==> src/rtl/mod997_pkg.sv <==
// Shared constants, FSM state type and the term pre-reduce helper for the
// mod-997 residue accumulator slice. The modulus bounds every result, the
// residue width covers any LUT output, the frame holds one partial residue
// per 6-bit chunk of the 300-bit operand, and the counter is wide enough to
// index every term of a frame.
package mod997_pkg;

  localparam int unsigned MOD     = 997;
  localparam int unsigned RES_W   = 10;
  localparam int unsigned N_TERMS = 50;
  localparam int unsigned CNT_W   = 6;

  typedef enum logic [0:0] {
    ACCUM = 1'b0,
    DONE  = 1'b1
  } state_e;

  // A LUT output can exceed the modulus by at most 1023-997, so one
  // conditional subtract brings any RES_W-bit value into 0..m-1.
  function automatic logic [RES_W-1:0] pre_reduce(input logic [RES_W-1:0] r,
                                                  input logic [RES_W-1:0] m);
    logic [RES_W-1:0] t;
    if (r >= m) begin
      t = r - m;
    end else begin
      t = r;
    end
    return t;
  endfunction

endpackage

==> src/rtl/mod997_residue_accumulator_if.sv <==
// Stream interface of the residue accumulator.
//   in_valid/in_ready/in_residue          : one partial residue per handshake
//   out_valid/out_ready/out_residue       : completed frame result
//   out_range_err                         : some term of the frame was >= MOD
// slave  : the accumulator side
// master : the producer/consumer side (LUT array and result sink)
interface mod997_residue_accumulator_if;
  import mod997_pkg::*;

  logic             in_valid;
  logic             in_ready;
  logic [RES_W-1:0] in_residue;
  logic             out_valid;
  logic             out_ready;
  logic [RES_W-1:0] out_residue;
  logic             out_range_err;

  modport slave (
    input  in_valid, in_residue, out_ready,
    output in_ready, out_valid, out_residue, out_range_err
  );

  modport master (
    output in_valid, in_residue, out_ready,
    input  in_ready, out_valid, out_residue, out_range_err
  );

endinterface

==> src/rtl/mod997_add.sv <==
// Combinational modular adder: sum = (a + b) mod MOD for a, b < MOD.
//   a, b : operands, each already reduced below MOD
//   sum  : reduced result
// The raw sum is below 2*MOD, so one extra bit and one conditional subtract
// are enough. Shared with the tree-reduction variant of the reducer.
module mod997_add #(
  parameter int unsigned MOD   = mod997_pkg::MOD,
  parameter int unsigned RES_W = mod997_pkg::RES_W
) (
  input  logic [RES_W-1:0] a,
  input  logic [RES_W-1:0] b,
  output logic [RES_W-1:0] sum
);

  localparam logic [RES_W:0] MOD_W = (RES_W + 1)'(MOD);

  logic [RES_W:0] raw_s;

  // Wide add followed by a single conditional subtract of the modulus.
  always_comb begin
    raw_s = {1'b0, a} + {1'b0, b};
    if (raw_s >= MOD_W) begin
      sum = RES_W'(raw_s - MOD_W);
    end else begin
      sum = raw_s[RES_W-1:0];
    end
  end

endmodule

==> src/rtl/mod997_residue_accumulator.sv <==
// Serial mod-997 accumulator behind the 50 chunk residue LUTs.
//   clk  : rising-edge clock
//   rst  : synchronous active-high reset, discards any partial frame
//   bus  : slave side of the residue stream (terms in, frame result out)
// Terms are accepted one per cycle in ACCUM; the N_TERMS-th accept latches
// the frame result and moves to DONE, which holds it until out_ready.
module mod997_residue_accumulator #(
  parameter int unsigned MOD     = mod997_pkg::MOD,
  parameter int unsigned RES_W   = mod997_pkg::RES_W,
  parameter int unsigned N_TERMS = mod997_pkg::N_TERMS,
  parameter int unsigned CNT_W   = mod997_pkg::CNT_W
) (
  input logic                           clk,
  input logic                           rst,
  mod997_residue_accumulator_if.slave   bus
);

  localparam logic [RES_W-1:0] MOD_V    = RES_W'(MOD);
  localparam logic [CNT_W-1:0] LAST_CNT = CNT_W'(N_TERMS - 1);

  mod997_pkg::state_e state_r;
  mod997_pkg::state_e state_nxt_s;

  logic [RES_W-1:0] acc_r;
  logic [CNT_W-1:0] cnt_r;
  logic             err_r;
  logic [RES_W-1:0] out_residue_r;
  logic             out_range_err_r;

  logic [RES_W-1:0] term_s;
  logic [RES_W-1:0] sum_s;
  logic             term_err_s;
  logic             err_nxt_s;
  logic             accept_s;
  logic             last_s;
  logic             release_s;

  // Handshake decode and term conditioning for the current cycle.
  always_comb begin
    accept_s   = bus.in_valid && (state_r == mod997_pkg::ACCUM);
    last_s     = (cnt_r == LAST_CNT);
    release_s  = bus.out_ready && (state_r == mod997_pkg::DONE);
    term_err_s = (bus.in_residue >= MOD_V);
    err_nxt_s  = err_r | term_err_s;
    term_s     = mod997_pkg::pre_reduce(bus.in_residue, MOD_V);
  end

  mod997_add #(
    .MOD   (MOD),
    .RES_W (RES_W)
  ) u_add (
    .a   (acc_r),
    .b   (term_s),
    .sum (sum_s)
  );

  // Next-state logic: the frame ends on the accept that sees the last count.
  always_comb begin
    state_nxt_s = state_r;
    case (state_r)
      mod997_pkg::ACCUM: begin
        if (accept_s && last_s) begin
          state_nxt_s = mod997_pkg::DONE;
        end else begin
          state_nxt_s = mod997_pkg::ACCUM;
        end
      end
      mod997_pkg::DONE: begin
        if (release_s) begin
          state_nxt_s = mod997_pkg::ACCUM;
        end else begin
          state_nxt_s = mod997_pkg::DONE;
        end
      end
      default: state_nxt_s = mod997_pkg::ACCUM;
    endcase
  end

  // State, running sum, term count, sticky error and result registers.
  always_ff @(posedge clk) begin
    if (rst) begin
      state_r         <= mod997_pkg::ACCUM;
      acc_r           <= '0;
      cnt_r           <= '0;
      err_r           <= 1'b0;
      out_residue_r   <= '0;
      out_range_err_r <= 1'b0;
    end else begin
      state_r <= state_nxt_s;
      if (accept_s) begin
        acc_r <= sum_s;
        err_r <= err_nxt_s;
        if (last_s) begin
          cnt_r           <= '0;
          out_residue_r   <= sum_s;
          out_range_err_r <= err_nxt_s;
        end else begin
          cnt_r <= cnt_r + CNT_W'(1);
        end
      end else if (release_s) begin
        // Result consumed: open a fresh frame.
        acc_r <= '0;
        err_r <= 1'b0;
      end else begin
        acc_r <= acc_r;
      end
    end
  end

  // Ready/valid are pure decodes of the state register, so there is no
  // combinational path from out_ready to in_ready.
  assign bus.in_ready      = (state_r == mod997_pkg::ACCUM);
  assign bus.out_valid     = (state_r == mod997_pkg::DONE);
  assign bus.out_residue   = out_residue_r;
  assign bus.out_range_err = out_range_err_r;

endmodule

==> src/flat_wrapper.sv <==
// flat-port wrapper written by rule: the top's interface ports become plain ports
module mod997_residue_accumulator_flat 
#(
  parameter int unsigned MOD     = mod997_pkg::MOD,
  parameter int unsigned RES_W   = mod997_pkg::RES_W,
  parameter int unsigned N_TERMS = mod997_pkg::N_TERMS,
  parameter int unsigned CNT_W   = mod997_pkg::CNT_W
)
  (clk, rst, bus_in_valid, bus_in_residue, bus_out_ready, bus_in_ready, bus_out_valid, bus_out_residue, bus_out_range_err);
  mod997_residue_accumulator_if bus_i ();
  input logic clk;
  input logic rst;
  input wire logic [$bits(bus_i.in_valid)-1:0] bus_in_valid;
  input wire logic [$bits(bus_i.in_residue)-1:0] bus_in_residue;
  input wire logic [$bits(bus_i.out_ready)-1:0] bus_out_ready;
  output wire logic [$bits(bus_i.in_ready)-1:0] bus_in_ready;
  output wire logic [$bits(bus_i.out_valid)-1:0] bus_out_valid;
  output wire logic [$bits(bus_i.out_residue)-1:0] bus_out_residue;
  output wire logic [$bits(bus_i.out_range_err)-1:0] bus_out_range_err;
  assign bus_i.in_valid = bus_in_valid;
  assign bus_i.in_residue = bus_in_residue;
  assign bus_i.out_ready = bus_out_ready;
  assign bus_in_ready = bus_i.in_ready;
  assign bus_out_valid = bus_i.out_valid;
  assign bus_out_residue = bus_i.out_residue;
  assign bus_out_range_err = bus_i.out_range_err;
  mod997_residue_accumulator #(.MOD(MOD), .RES_W(RES_W), .N_TERMS(N_TERMS), .CNT_W(CNT_W)) u_core (.clk(clk), .rst(rst), .bus(bus_i));
endmodule
==> config.mk <==
export PLATFORM = ihp-sg13g2
export DESIGN_NAME = mod997_residue_accumulator_flat
export DESIGN_NICKNAME = d
export VERILOG_FILES = /design/src/rtl/mod997_pkg.sv /design/src/rtl/mod997_residue_accumulator_if.sv /design/src/rtl/mod997_add.sv /design/src/rtl/mod997_residue_accumulator.sv /design/src/flat_wrapper.sv
export SDC_FILE = /design/constraint.sdc
export NUM_CORES = 1
export LEC_CHECK = 0
export ABC_AREA = 0
export CAP_MARGIN = 20
export CORE_UTILIZATION = 59
export DETAILED_ROUTE_END_ITERATION = 16
export DONT_BUFFER_PORTS = 1
export PLACE_DENSITY = 0.79
export SLEW_MARGIN = 25
export SYNTH_ARGS = -nofsm -noshare
export SYNTH_HDL_FRONTEND = slang
export SYNTH_SLANG_ARGS = --single-unit
==> constraint.sdc <==
create_clock -name clk -period 3.03 [get_ports clk]
set_clock_uncertainty 0.05 [all_clocks]
set_input_delay 0.1515 -clock clk [delete_from_list [all_inputs] [get_ports clk]]
set_output_delay 0.1515 -clock clk [all_outputs]
set_load 0.02 [all_outputs]
-- After elaboration in Yosys (flattened, before gate mapping)
Index checks and enable logic that the tools add are counted.
- $add $sub $neg: 4
- order comparisons: 2
- equal/unequal tests: 1
- multiplexer cells: 10
- bitwise gates (word level): 2
- reductions and logical operators: 5
- operators by type and width (cell ; number):
    10-bit 2-to-1 mux ; 4
    10-bit subtractor, second input constant ; 2
    10-bit by 10-bit adder with 11-bit output ; 1
    11-bit by 10-bit greater-or-equal comparator with 1-bit output, second input constant ; 1
    10-bit greater-or-equal comparator, second input constant ; 1
    6-bit by 1-bit adder with 6-bit output, second input constant ; 1
    6-bit equality test, second input constant ; 1
    6-bit 2-to-1 mux ; 1
    1-bit 2-to-1 mux ; 4
    1-bit logical AND ; 3
    1-bit case mux with 2 select lines ; 1
    2-bit AND reduction ; 1
    2-bit nonzero test ; 1
    1-bit NOT ; 1
    1-bit OR ; 1
- bits in registers: 29
- input port bits: 14
- output and inout bits: 13
- word-level logic and storage cells: 30

-- Logic depth before layout (Yosys ltp)
Gate-level depths: netlist of run 1.
- word-level depth: 6
- gate-level depth with buffers: 22
- mapped depth without buffers: 15

-- Cells and area by module
A second synthesis of run 1 with hierarchy kept.
- cell total of the unflattened synthesis: 325
- area total of the unflattened synthesis: 4424.7 µm²
- by module, submodules not included (module ; times used ; cells an instance ; area each (µm²) ; sequential area each (µm²)):
    mod997_residue_accumulator ; 1 ; 153 ; 2568.8 ; 1420.7
    mod997_add ; 1 ; 172 ; 1855.9 ; 0.0

-- Least setup slack after synthesis of run 1
Ideal clock, no wire load.
- path type: input -> register
- start: in bus_in_residue[9]
- end: reg u_core.acc_r[3]
- library setup time: 0.125 ns
- data arrival time: 2.686 ns
- setup slack: 0.169 ns
- stages on the path: 20
- cells stage by stage: buf_8 -> and3_1 -> buf_8 -> and2_2 -> buf_8 -> a21oi_2 -> nor4_2 -> a221oi_1 -> and4_1 -> nor4_2 -> xor2_1 -> buf_8 -> nand3_1 -> o21ai_1 -> buf_8 -> o21ai_1 -> a221oi_1 -> xor2_1 -> mux2_1 -> a21oi_2
- cells in the longest elaborated chain, start to end: 6
- elaborated cells on any way between the ends: 8
- RTL lines (what ; RTL line ; source):
    start, declared ; flat_wrapper.sv:14 ; input wire logic [$bits(bus_i.in_residue)-1:0] bus_in_residue;
    10-bit subtractor / 10-bit greater-or-equal comparator (equally long branches) ; mod997_pkg.sv:24, mod997_pkg.sv:23 ;
    10-bit 2-to-1 mux (*) ; mod997_pkg.sv:23 ; if (r >= m) begin
    10-bit by 10-bit adder with 11-bit output (*) ; mod997_add.sv:21 ; raw_s = {1'b0, a} + {1'b0, b};
    11-bit by 10-bit greater-or-equal comparator with 1-bit output / 10-bit subtractor (equally long branches) ; mod997_add.sv:22, mod997_add.sv:23 ;
    10-bit 2-to-1 mux (*) ; mod997_add.sv:22 ; if (raw_s >= MOD_W) begin
    10-bit 2-to-1 mux (*) ; mod997_residue_accumulator.sv:90 ; if (accept_s) begin
    end signal, assigned ; mod997_residue_accumulator.sv:91 ; acc_r <= sum_s;
    end signal, assigned ; mod997_residue_accumulator.sv:105 ; acc_r <= acc_r;
    end, declared ; mod997_residue_accumulator.sv:24 ; logic [RES_W-1:0] acc_r;
Every way passes the cells marked *; elsewhere a longest branch is shown, timed or not.
A chain may end at the register's enable or synchronous reset.

-- Worst setup path in the final report of run 1
- start: reg u_core.acc_r[0]
- end: reg u_core.acc_r[3]
- cells in the longest elaborated chain, start to end: 4
- elaborated cells on any way between the ends: 5
- RTL lines (what ; RTL line):
    10-bit by 10-bit adder with 11-bit output (*) ; mod997_add.sv:21
    10-bit subtractor / 11-bit by 10-bit greater-or-equal comparator with 1-bit output (equally long branches) ; mod997_add.sv:23, mod997_add.sv:22
    10-bit 2-to-1 mux (*) ; mod997_add.sv:22
    10-bit 2-to-1 mux (*) ; mod997_residue_accumulator.sv:90
Marked as above.

==> metrics, run 1 <==
post-route ant nets=0; share of cells above drive strength 1=9.46%; # DRC=0; status=finished clean; Max clock buf depth=2; 1st-pass router iterations=4; die footprint=0.0167 mm2; critical path peak fanout=8; Finished Core Util=63.7%; Mean Syn Cell Area=13.0 um2; starting density of the core=61.8%; Hold Fails Final Rpt=0; Slew HR=86.9%; Worst setup EP type=register; pins over their fanout limit=0; #FFs+latches synth=29; via count=2852; vias in the first global route=2647; commonest cells after routing, fill and taps aside=nor2_1, nand2_1, a21oi_1; DPL Wire Length=7.88 mm; Tot GR Track Use=8.34%; most common cell after layout, fill and taps aside=nor2_1; CTS clk-pin slew, worst paths=0.03 ns; n_diodes=0; post-synth top area cell=dfrbpq_1; Fmax=351 MHz; HP Class=in -> reg; fin. max-slew vios=0; Fill cells=480; IO Count=27; Synth top area share=27.1%; Pleak=208 nW; Die X=129 um; Final period util=94.1%; Tmin final=2.85 ns; power per cell area=259 mW/mm2; critical path class=reg -> reg; Worst-Skew Late Latency=0.21 ns; Worst VDD drop=3.19 mV; Critical Path Start Type=register; die height=129 um; Via density=6.42; post-synthesis sequential area ratio=27.1%; ys flop type=dfrbpq_1; Yosys cell types=42; Initial DRC Count=277; Netlist Area Pre-Place=0.00525 mm2; H-Tree Depth=3; TritonCTS Buffers=9; placed inst area=0.00512 mm2; first-pass GRT wire length=15.7 mm; number of setup violations in the final report=0; area grow syn2layout=2.97%; synth top area cells=dfrbpq_1, xnor2_1, nor2_1; grt ovf=0; Slew @ Worst Pin=0.329 ns; antenna violations before repair=0; Yosys warning count=1; largest net degree at the start of global routing=26; port bufs=0; post-route cell area=0.00541 mm2; CP Data Arrival Time=2.88 ns; core area=0.00849 mm2; fin nets=457; clk root buf=buf_4; clk sinks=29; Synth Instances=405; wire per inst=22.6 um; # rows=24; CTS tree=built; overall routed net length=10.0 mm; tap cells=0; Max Cap Viol=0; CP required=3.06 ns; routability cong.=0.549
[logic make-up after synthesis]
kind of cell | count (synthesis) | synth area share, %
compound gates | 89 | 17.4
xor+xnor | 33 | 9.13
buf+inv | 58 | 11.5
flops | 29 | 27.1
mux | 7 | 2.42
other cells | 1 | 0.138
simple gates | 188 | 32.3
[cells in the mapped netlist, types with 4 or more instances]
library cell / count
buf_8: 11
xor2_1: 7
nand4_1: 10
a21o_1: 5
nand2b_1: 4
nand3_1: 19
nor4_1: 4
a22oi_1: 11
or2_1: 6
mux2_1: 7
a21oi_1: 32
and2_1: 11
inv_1: 24
nor3_1: 15
nor4_2: 4
nor2_1: 48
o21ai_1: 28
dfrbpq_1: 29
buf_1: 15
a221oi_1: 9
xnor2_1: 26
a21oi_2: 4
nand2_1: 43
buf_4: 5
[state kept, by name, indices dropped and copies added, names as in the netlist]
name / count
u_core.cnt_r: 6
u_core.bus.out_residue: 10
u_core.bus.out_range_err: 1
u_core.err_r: 1
u_core.acc_r: 10
u_core.bus.out_valid: 1
[power by group]
group / switching, mW / total (mW) / internal, mW
clock network: 0.0893 / 0.201 / 0.111
logic: 0.344 / 0.584 / 0.239
registers: 0.0462 / 0.617 / 0.571
[final cells by class]
class	count	area, um2	area share, %
inverters	25	138	2.55
clock buffers	9	131	2.42
flip-flops and latches	29	1420	26.4
multi-input cells	317	3240	59.9
tie cells	29	210	3.89
clock inverters	3	16.3	0.302
repair buffers	32	247	4.57
[metrics by stage]
step	power [mW]	setup TNS, ns	instances	worst slack (ns)	hold slack (ns)
after CTS	1.36	0	431	0.0497	0.0263
after detailed placement	1.16	0	418	0.0495	0.163
after global placement	1.15	0	418	0.155	0.162
after global routing	1.49	-0.0525	444	-0.0272	0.0147
final	1.40	0	444	0.180	0.0325
after floorplan	1.10	0	433	0.169	0.221
[final timing paths]
| path | slack, ns | cells after the start | end | from |
|---|---|---|---|---|
| worst min-delay path | 0.03 | 2 | u_core.bus.out_valid | bus_out_ready |
| worst min register to register | 0.25 | 2 | u_core.err_r | u_core.err_r |
| worst max-delay path | 0.18 | 18 | u_core.acc_r[3] | u_core.acc_r[0] |
| worst max register to register | 0.18 | 18 | u_core.acc_r[3] | u_core.acc_r[0] |
[critical path: stages, from the launching register on]
cell and delay [ns]:
dfrbpq_2 0.22, and2_2 0.12, o21ai_1 0.15, a21oi_2 0.08
nor4_2 0.21, a221oi_1 0.16, buf_2 0.12, buf_1 0.07
and4_1 0.08, nor4_2 0.11, xor2_1 0.23, buf_1 0.12
nand3_1 0.10, a21oi_2 0.18, o21ai_1 0.11, a221oi_1 0.20
xor2_1 0.16, mux2_1 0.19, a21oi_2 0.06
[per-layer routing]
layer / up-vias / wire length (um) / track usage, %
Metal5: - / 21 / 0
Metal2: 1283 / 5080 / 20.8
Metal1: 1451 / - / -
Metal4: 6 / 730 / 0.658
Metal3: 112 / 4200 / 12.9
[repair_timing]
item / 4_1_cts / 5_1_grt
gates resized for setup: 0 / 8
hold buffers: 1 / 0
hold endpoints to repair: 25 / 0
setup buffers: 0 / 8
setup endpoints to repair: 0 / 18
Note: power is estimated with default switching activity, not from simulation.
==> inputs of run 2 (changes only) <==
--- a/config.mk
+++ b/config.mk
@@ -6,11 +6,10 @@
 export NUM_CORES = 1
 export LEC_CHECK = 0
 export ABC_AREA = 0
-export CAP_MARGIN = 20
 export CORE_UTILIZATION = 59
 export DETAILED_ROUTE_END_ITERATION = 16
 export DONT_BUFFER_PORTS = 1
-export PLACE_DENSITY = 0.79
+export PLACE_DENSITY = 0.81
 export SLEW_MARGIN = 25
 export SYNTH_ARGS = -nofsm -noshare
 export SYNTH_HDL_FRONTEND = slang
==> metrics, run 2 (synthesized netlist as in run 1, its figures left out) <==
family with the most delay on the worst path=compound AO/OA/AOI/OAI gates; first-pass GRT wire length=15.9 mm (+1.0%); Cell Int Power=0.923 mW (+0.25%); die height=129 um (unchanged); Final Non-Filler Cells=448 (+0.90%); Slew HR=88.0% (+1.1 points); Critical Path Start Type=register; placed cells=421 (+0.72%); CTS tree=built; clk sinks=29 (unchanged); Tot GR Track Use=8.47% (+0.12 points); setup slack, reg-to-reg=0.09 ns (-0.09 ns); routability cong.=0.479 (-13%); WL Metal3=4.19 mm (-0.26%); fin. max-slew vios=0 (unchanged); CP max stage cell=a221oi_1; Worst path max stage delay=0.28 ns (+0.05 ns); setup_tns=0 ns (unchanged); Slew @ Worst Pin=0.301 ns (-0.0282 ns); grt ovf=0 (unchanged); pins over their fanout limit=0 (unchanged); switch share=34.7% (+0.49 points); n_diodes=0 (unchanged); antenna violations before repair=0 (unchanged); most common cell after layout, fill and taps aside=nor2_1; DR top layer=Metal4; # DRC=0 (unchanged); CP required=3.08 ns (+0.02 ns); HP Class=in -> reg; Max clock buf depth=2 (unchanged); total power=1.42 mW (+1.0%); TritonCTS Buffers=9 (unchanged); Comb power frac=42.2% (+0.5 points); Via density=6.29 (-2.0%); 1st-pass router iterations=4 (unchanged); critical path class=reg -> reg; fin nets=461 (+0.88%); starting density of the core=61.8% (unchanged); CTS clk-pin slew, worst paths=0.04 ns (about the same); clk root buf=buf_4; status=finished clean; post-route ant nets=0 (unchanged); power per cell area=261 mW/mm2 (+0.70%); P_sw=0.492 mW (+2.5%); H-Tree Depth=3 (unchanged); Worst setup EP type=register; Flop pwr share=43.2% (-0.8 points); CP Data Arrival Time=2.98 ns (+0.10 ns); # rows=24 (unchanged); IO Count=27 (unchanged); wl on Metal2=5.47 mm (+7.7%); die footprint=0.0167 mm2 (unchanged); Crit path buffers/inverters=1 (-2); DPL Wire Length=7.81 mm (-0.89%); core area=0.00849 mm2 (unchanged); Fmax=340 MHz (-3.0%); share of cells above drive strength 1=8.04% (-1.4 points); port bufs=0 (unchanged); tap cells=0 (unchanged); vias in the first global route=2597 (-1.9%); number of setup violations in the final report=0 (unchanged); crit path cell chain=and2_1, o21ai_1, a21oi_2, nor4_2, a21oi_1, a221oi_1, xnor2_1, nor3_2, nand3_1, o21ai_1, buf_2, o21ai_1, a221oi_1, xor2_1, mux2_1, a21oi_2; largest net degree at the start of global routing=26 (unchanged); Final period util=97.0% (+3.0 points); via count=2820 (-1.1%); area grow syn2layout=3.28%; Hold Fails Final Rpt=0 (unchanged); commonest cells after routing, fill and taps aside=nor2_1, nand2_1, a21oi_1, buf_1; Tmin final=2.94 ns (+0.0895 ns); Die X=129 um (unchanged); Initial DRC Count=296 (+6.9%); critical path peak fanout=6 (-2); Max Cap Viol=0 (unchanged); Metal4 Wirelength=539 um (-26%); overall routed net length=10.2 mm (+1.7%); Worst-Skew Late Latency=0.22 ns (about the same); Clk pwr share=14.6% (+0.3 points); Worst VDD drop=3.40 mV (+6.6%); Pleak=209 nW (+0.58%); wire per inst=22.8 um (+0.80%); Critical Path Most Common Cell=o21ai_1
## run 2: cell count changes in the layout (fill, tap and decap cells not counted), sizes merged
cell  before  now
buf       40   44
## run 2: worst register-to-register path, stage delays in order, from the launching register on
cell      delay, ns
dfrbpq_1       0.23
and2_1         0.13
o21ai_1        0.12
a21oi_2        0.07
nor4_2         0.21
a21oi_1        0.14
a221oi_1       0.28
xnor2_1        0.19
nor3_2         0.21
nand3_1        0.15
o21ai_1        0.16
buf_2          0.13
o21ai_1        0.06
a221oi_1       0.26
xor2_1         0.19
mux2_1         0.19
a21oi_2        0.06
## run 2: power by group through the flow
stage               Sequential, mW  Combinational [mW]  Clock (mW)
floorplan                    0.588               0.517           0
global placement             0.617               0.534           0
detailed placement           0.618               0.546           0
CTS                          0.612               0.552       0.211
global route                 0.617               0.656       0.227
finish                       0.611               0.597       0.207
## run 2: final timing paths
path / startpoint / cells after the start / end
setup reg to reg: u_core.acc_r[0] / 16 / u_core.acc_r[3]
hold reg to reg: u_core.err_r / 2 / u_core.err_r
setup / recovery: u_core.acc_r[0] / 16 / u_core.acc_r[3]
hold / removal: rst / 2 / u_core.acc_r[5]
## run 2: cell type report
class,count,area [um2]
repair buffers,36,276
fillers,472,3070
inverters,25,138
flip-flops and latches,29,1420
multi-input cells,317,3230
clock inverters,3,16.3
clock buffers,9,131
tie cells,29,210
## run 2: what timing repair did
action                                 4_1_cts  5_1_grt
setup buffers                                0       10
setup endpoints to repair                    0       17
resized for setup                            0        3
endpoints found under the hold margin       25        0
hold buffers                                 1        0
## run 2: through the flow
step	worst slack [ns]	cell area (um2)	utilization (%)	hold WS, ns
4_1_cts	0.0655	5300	62.5	0.0157
5_1_grt	-0.0889	5420	63.8	0.00421
2_1_floorplan	0.169	5450	-	0.221
3_3_place_gp	0.223	5140	60.5	0.163
3_5_place_dp	0.0611	5140	60.5	0.164
6_report	0.0905	5420	63.8	0.0223
## run 2: metal layers
layer	global-route usage (%)	up-vias
Metal3	12.7	90
Metal5	0	-
Metal1	-	1463
Metal4	0.0286	0
Metal2	22.2	1267
==> inputs of run 3 (changes only) <==
--- a/config.mk
+++ b/config.mk
@@ -6,10 +6,13 @@
 export NUM_CORES = 1
 export LEC_CHECK = 0
 export ABC_AREA = 0
-export CORE_UTILIZATION = 59
+export CORE_UTILIZATION = 60
+export CTS_BUF_LIST = sg13g2_buf_8
+export CTS_CLUSTER_DIAMETER = 50
 export DETAILED_ROUTE_END_ITERATION = 16
 export DONT_BUFFER_PORTS = 1
-export PLACE_DENSITY = 0.81
+export PLACE_DENSITY = 0.82
+export REMOVE_ABC_BUFFERS = 1
 export SLEW_MARGIN = 25
 export SYNTH_ARGS = -nofsm -noshare
 export SYNTH_HDL_FRONTEND = slang
==> metrics, run 3 (synthesized netlist as in run 1, its figures left out) <==
status=finished clean; clk root buf=buf_8; Hold Fails Final Rpt=0 (unchanged); post-route cell area=0.00551 mm2 (+1.6%); wire per inst=23.8 um (+4.6%); Die X=129 um (-0.61%); n_diodes=0 (unchanged); setup slack, reg-to-reg=0.15 ns (+0.06 ns); wl on Metal2=5.07 mm (-7.4%); critical path class=reg -> reg; CP Data Arrival Time=2.87 ns (-0.11 ns); die height=129 um (-0.61%); CP max stage cell=o21ai_1; Initial DRC Count=233 (-21%); # rows=24 (unchanged); most common cell after layout, fill and taps aside=nor2_1; r2r endpoint=u_core.acc_r[3]; Worst Reg2Reg Path Length in Cells=15 (-1); pins over their fanout limit=0 (unchanged); IO Count=27 (unchanged); Max clock buf depth=2 (unchanged); routability cong.=0.525 (+9.7%); fin nets=459 (-0.43%); P_sw=0.512 mW (+4.2%); Metal4 Wirelength=824 um (+53%); power per cell area=280 mW/mm2 (+7.4%); number of setup violations in the final report=0 (unchanged); starting density of the core=62.1% (+0.32 points); Max Cap Viol=0 (unchanged); largest net degree at the start of global routing=18 (-31%); switch share=33.2% (-1.6 points); Slew HR=86.9% (-1.1 points); antenna violations before repair=0 (unchanged); HP Start=rst; Worst-Skew Late Latency=0.17 ns (-0.05 ns); share of cells above drive strength 1=8.30% (+0.26 points); CP required=3.02 ns (-0.06 ns); Tot GR Track Use=9.03% (+0.56 points); critical path peak fanout=7 (+1); clk sinks=29 (unchanged); Hold Path Stages=2 (unchanged); TritonCTS Buffers=9 (unchanged); core area=0.00845 mm2 (-0.51%); crit path cell chain=and2_1, o21ai_1, a21oi_2, nor4_2, a21oi_1, a221oi_1, xnor2_1, nor3_2, nand3_1, o21ai_1, o21ai_1, a221oi_1, xor2_1, mux2_1, a21oi_2; port bufs=0 (unchanged); placed inst area=0.00515 mm2 (+0.28%); HP Class=in -> reg; Worst path max stage delay=0.27 ns (about the same); Flop pwr share=39.7% (-3.5 points); tap cells=0 (unchanged); Critical Path Start Type=register; RSZ-0062 raised after global routing=yes; post-route ant nets=0 (unchanged); Slew @ Worst Pin=0.328 ns (+0.0273 ns); Pleak=206 nW (-1.1%); Fill cells=445 (-5.7%); 1st-pass router iterations=4 (unchanged); fin. max-slew vios=0 (unchanged); CTS clk-pin slew, worst paths=0.03 ns (about the same); Critical Path Most Common Cell=o21ai_1; overall routed net length=10.6 mm (+4.1%); DPL Wire Length=8.36 mm (+7.0%); area grow syn2layout=4.94%; Finished Core Util=65.2% (+1.4 points); H-Tree Depth=3 (unchanged); via count=2867 (+1.7%); # DRC=0 (unchanged); Clk pwr share=21.7% (+7.1 points); commonest cells after routing, fill and taps aside=nor2_1, nand2_1, a21oi_1; Worst VDD drop=3.10 mV (-8.6%); Worst setup EP type=register; Fmax=348 MHz (+2.2%); CTS tree=built; WL Metal3=4.71 mm (+12%); Via density=6.43 (+2.1%); hold endpoint=u_core.acc_r[5]; grt ovf=0 (unchanged); worst r2r src=u_core.acc_r[0]; die footprint=0.0165 mm2 (-1.2%); Cell Int Power=1.03 mW (+12%); Comb power frac=38.7% (-3.5 points); first-pass GRT wire length=16.8 mm (+5.5%); Final period util=95.0% (-2.0 points); Tmin final=2.88 ns (-0.0620 ns); vias in the first global route=2718 (+4.7%)
==> run 3: worst max-delay path, delay by kind of cell (launching register included) <==
family	cells	cell delay (ns)
muxes	1	0.18
and+or+nand+nor	4	0.68
AOI/OAI and AO/OA	8	1.27
xor gates and xnor gates	2	0.34
DFF	1	0.23
==> run 3: timing repair <==
item / CTS / global route
hold buffers: 2 / 1
setup buffers: 0 / 5
gates resized for setup: 0 / 5
setup endpoints to repair: 0 / 17
endpoints found under the hold margin: 17 / 1
==> run 3: worst max path at each step <==
stage / cells after the start / to / slack [ns] / start
6_report: 15 / u_core.acc_r[3] / 0.15 / u_core.acc_r[0]
5_1_grt: 16 / u_core.bus.out_residue[3] / -0.02 / u_core.acc_r[0]
4_1_cts: 18 / u_core.acc_r[3] / 0.10 / u_core.acc_r[1]
3_5_place_dp: 15 / u_core.acc_r[3] / 0.04 / bus_in_residue[6]
3_3_place_gp: 19 / u_core.acc_r[1] / 0.09 / bus_in_residue[6]
2_1_floorplan: 15 / u_core.acc_r[3] / 0.08 / bus_in_residue[6]
==> run 3: routing by layer <==
metal	part of all wire (%)	up-vias	global-route usage [%]
Metal5	0.25	-	0
Metal4	7.8	4	0
Metal3	44	119	14.4
Metal2	48	1284	22.7
Metal1	-	1460	-
==> run 3: power groups by stage <==
stage	Sequential (mW)	Clock (mW)	Combinational (mW)
2_1_floorplan	0.604	0	0.425
3_3_place_gp	0.617	0	0.538
3_5_place_dp	0.617	0	0.554
4_1_cts	0.613	0.337	0.563
5_1_grt	0.619	0.348	0.655
6_report	0.613	0.335	0.598
==> run 3: layout make-up <==
type                       instances  area, um2  share of cell area, %
sequential                        29       1420                   25.8
multi-input combinational        317       3230                   58.6
clock buffer                       9        212                   3.85
timing repair buffer              34        281                   5.11
clock inverter                     3       16.3                  0.296
inverter                          25        138                   2.50
tie                               29        210                   3.82
==> run 3: stage by stage <==
stage | setup slack, ns | hold WS, ns | power [mW] | setup TNS [ns] | instances
finish | 0.152 | 0.0740 | 1.55 | 0 | 446
global route | -0.0249 | 0.0673 | 1.62 | -0.0577 | 446
CTS | 0.101 | 0.000260 | 1.51 | 0 | 437
detailed placement | 0.0372 | 0.164 | 1.17 | 0 | 423
global placement | 0.0941 | 0.166 | 1.16 | 0 | 423
floorplan | 0.0801 | 0.151 | 1.03 | 0 | 400
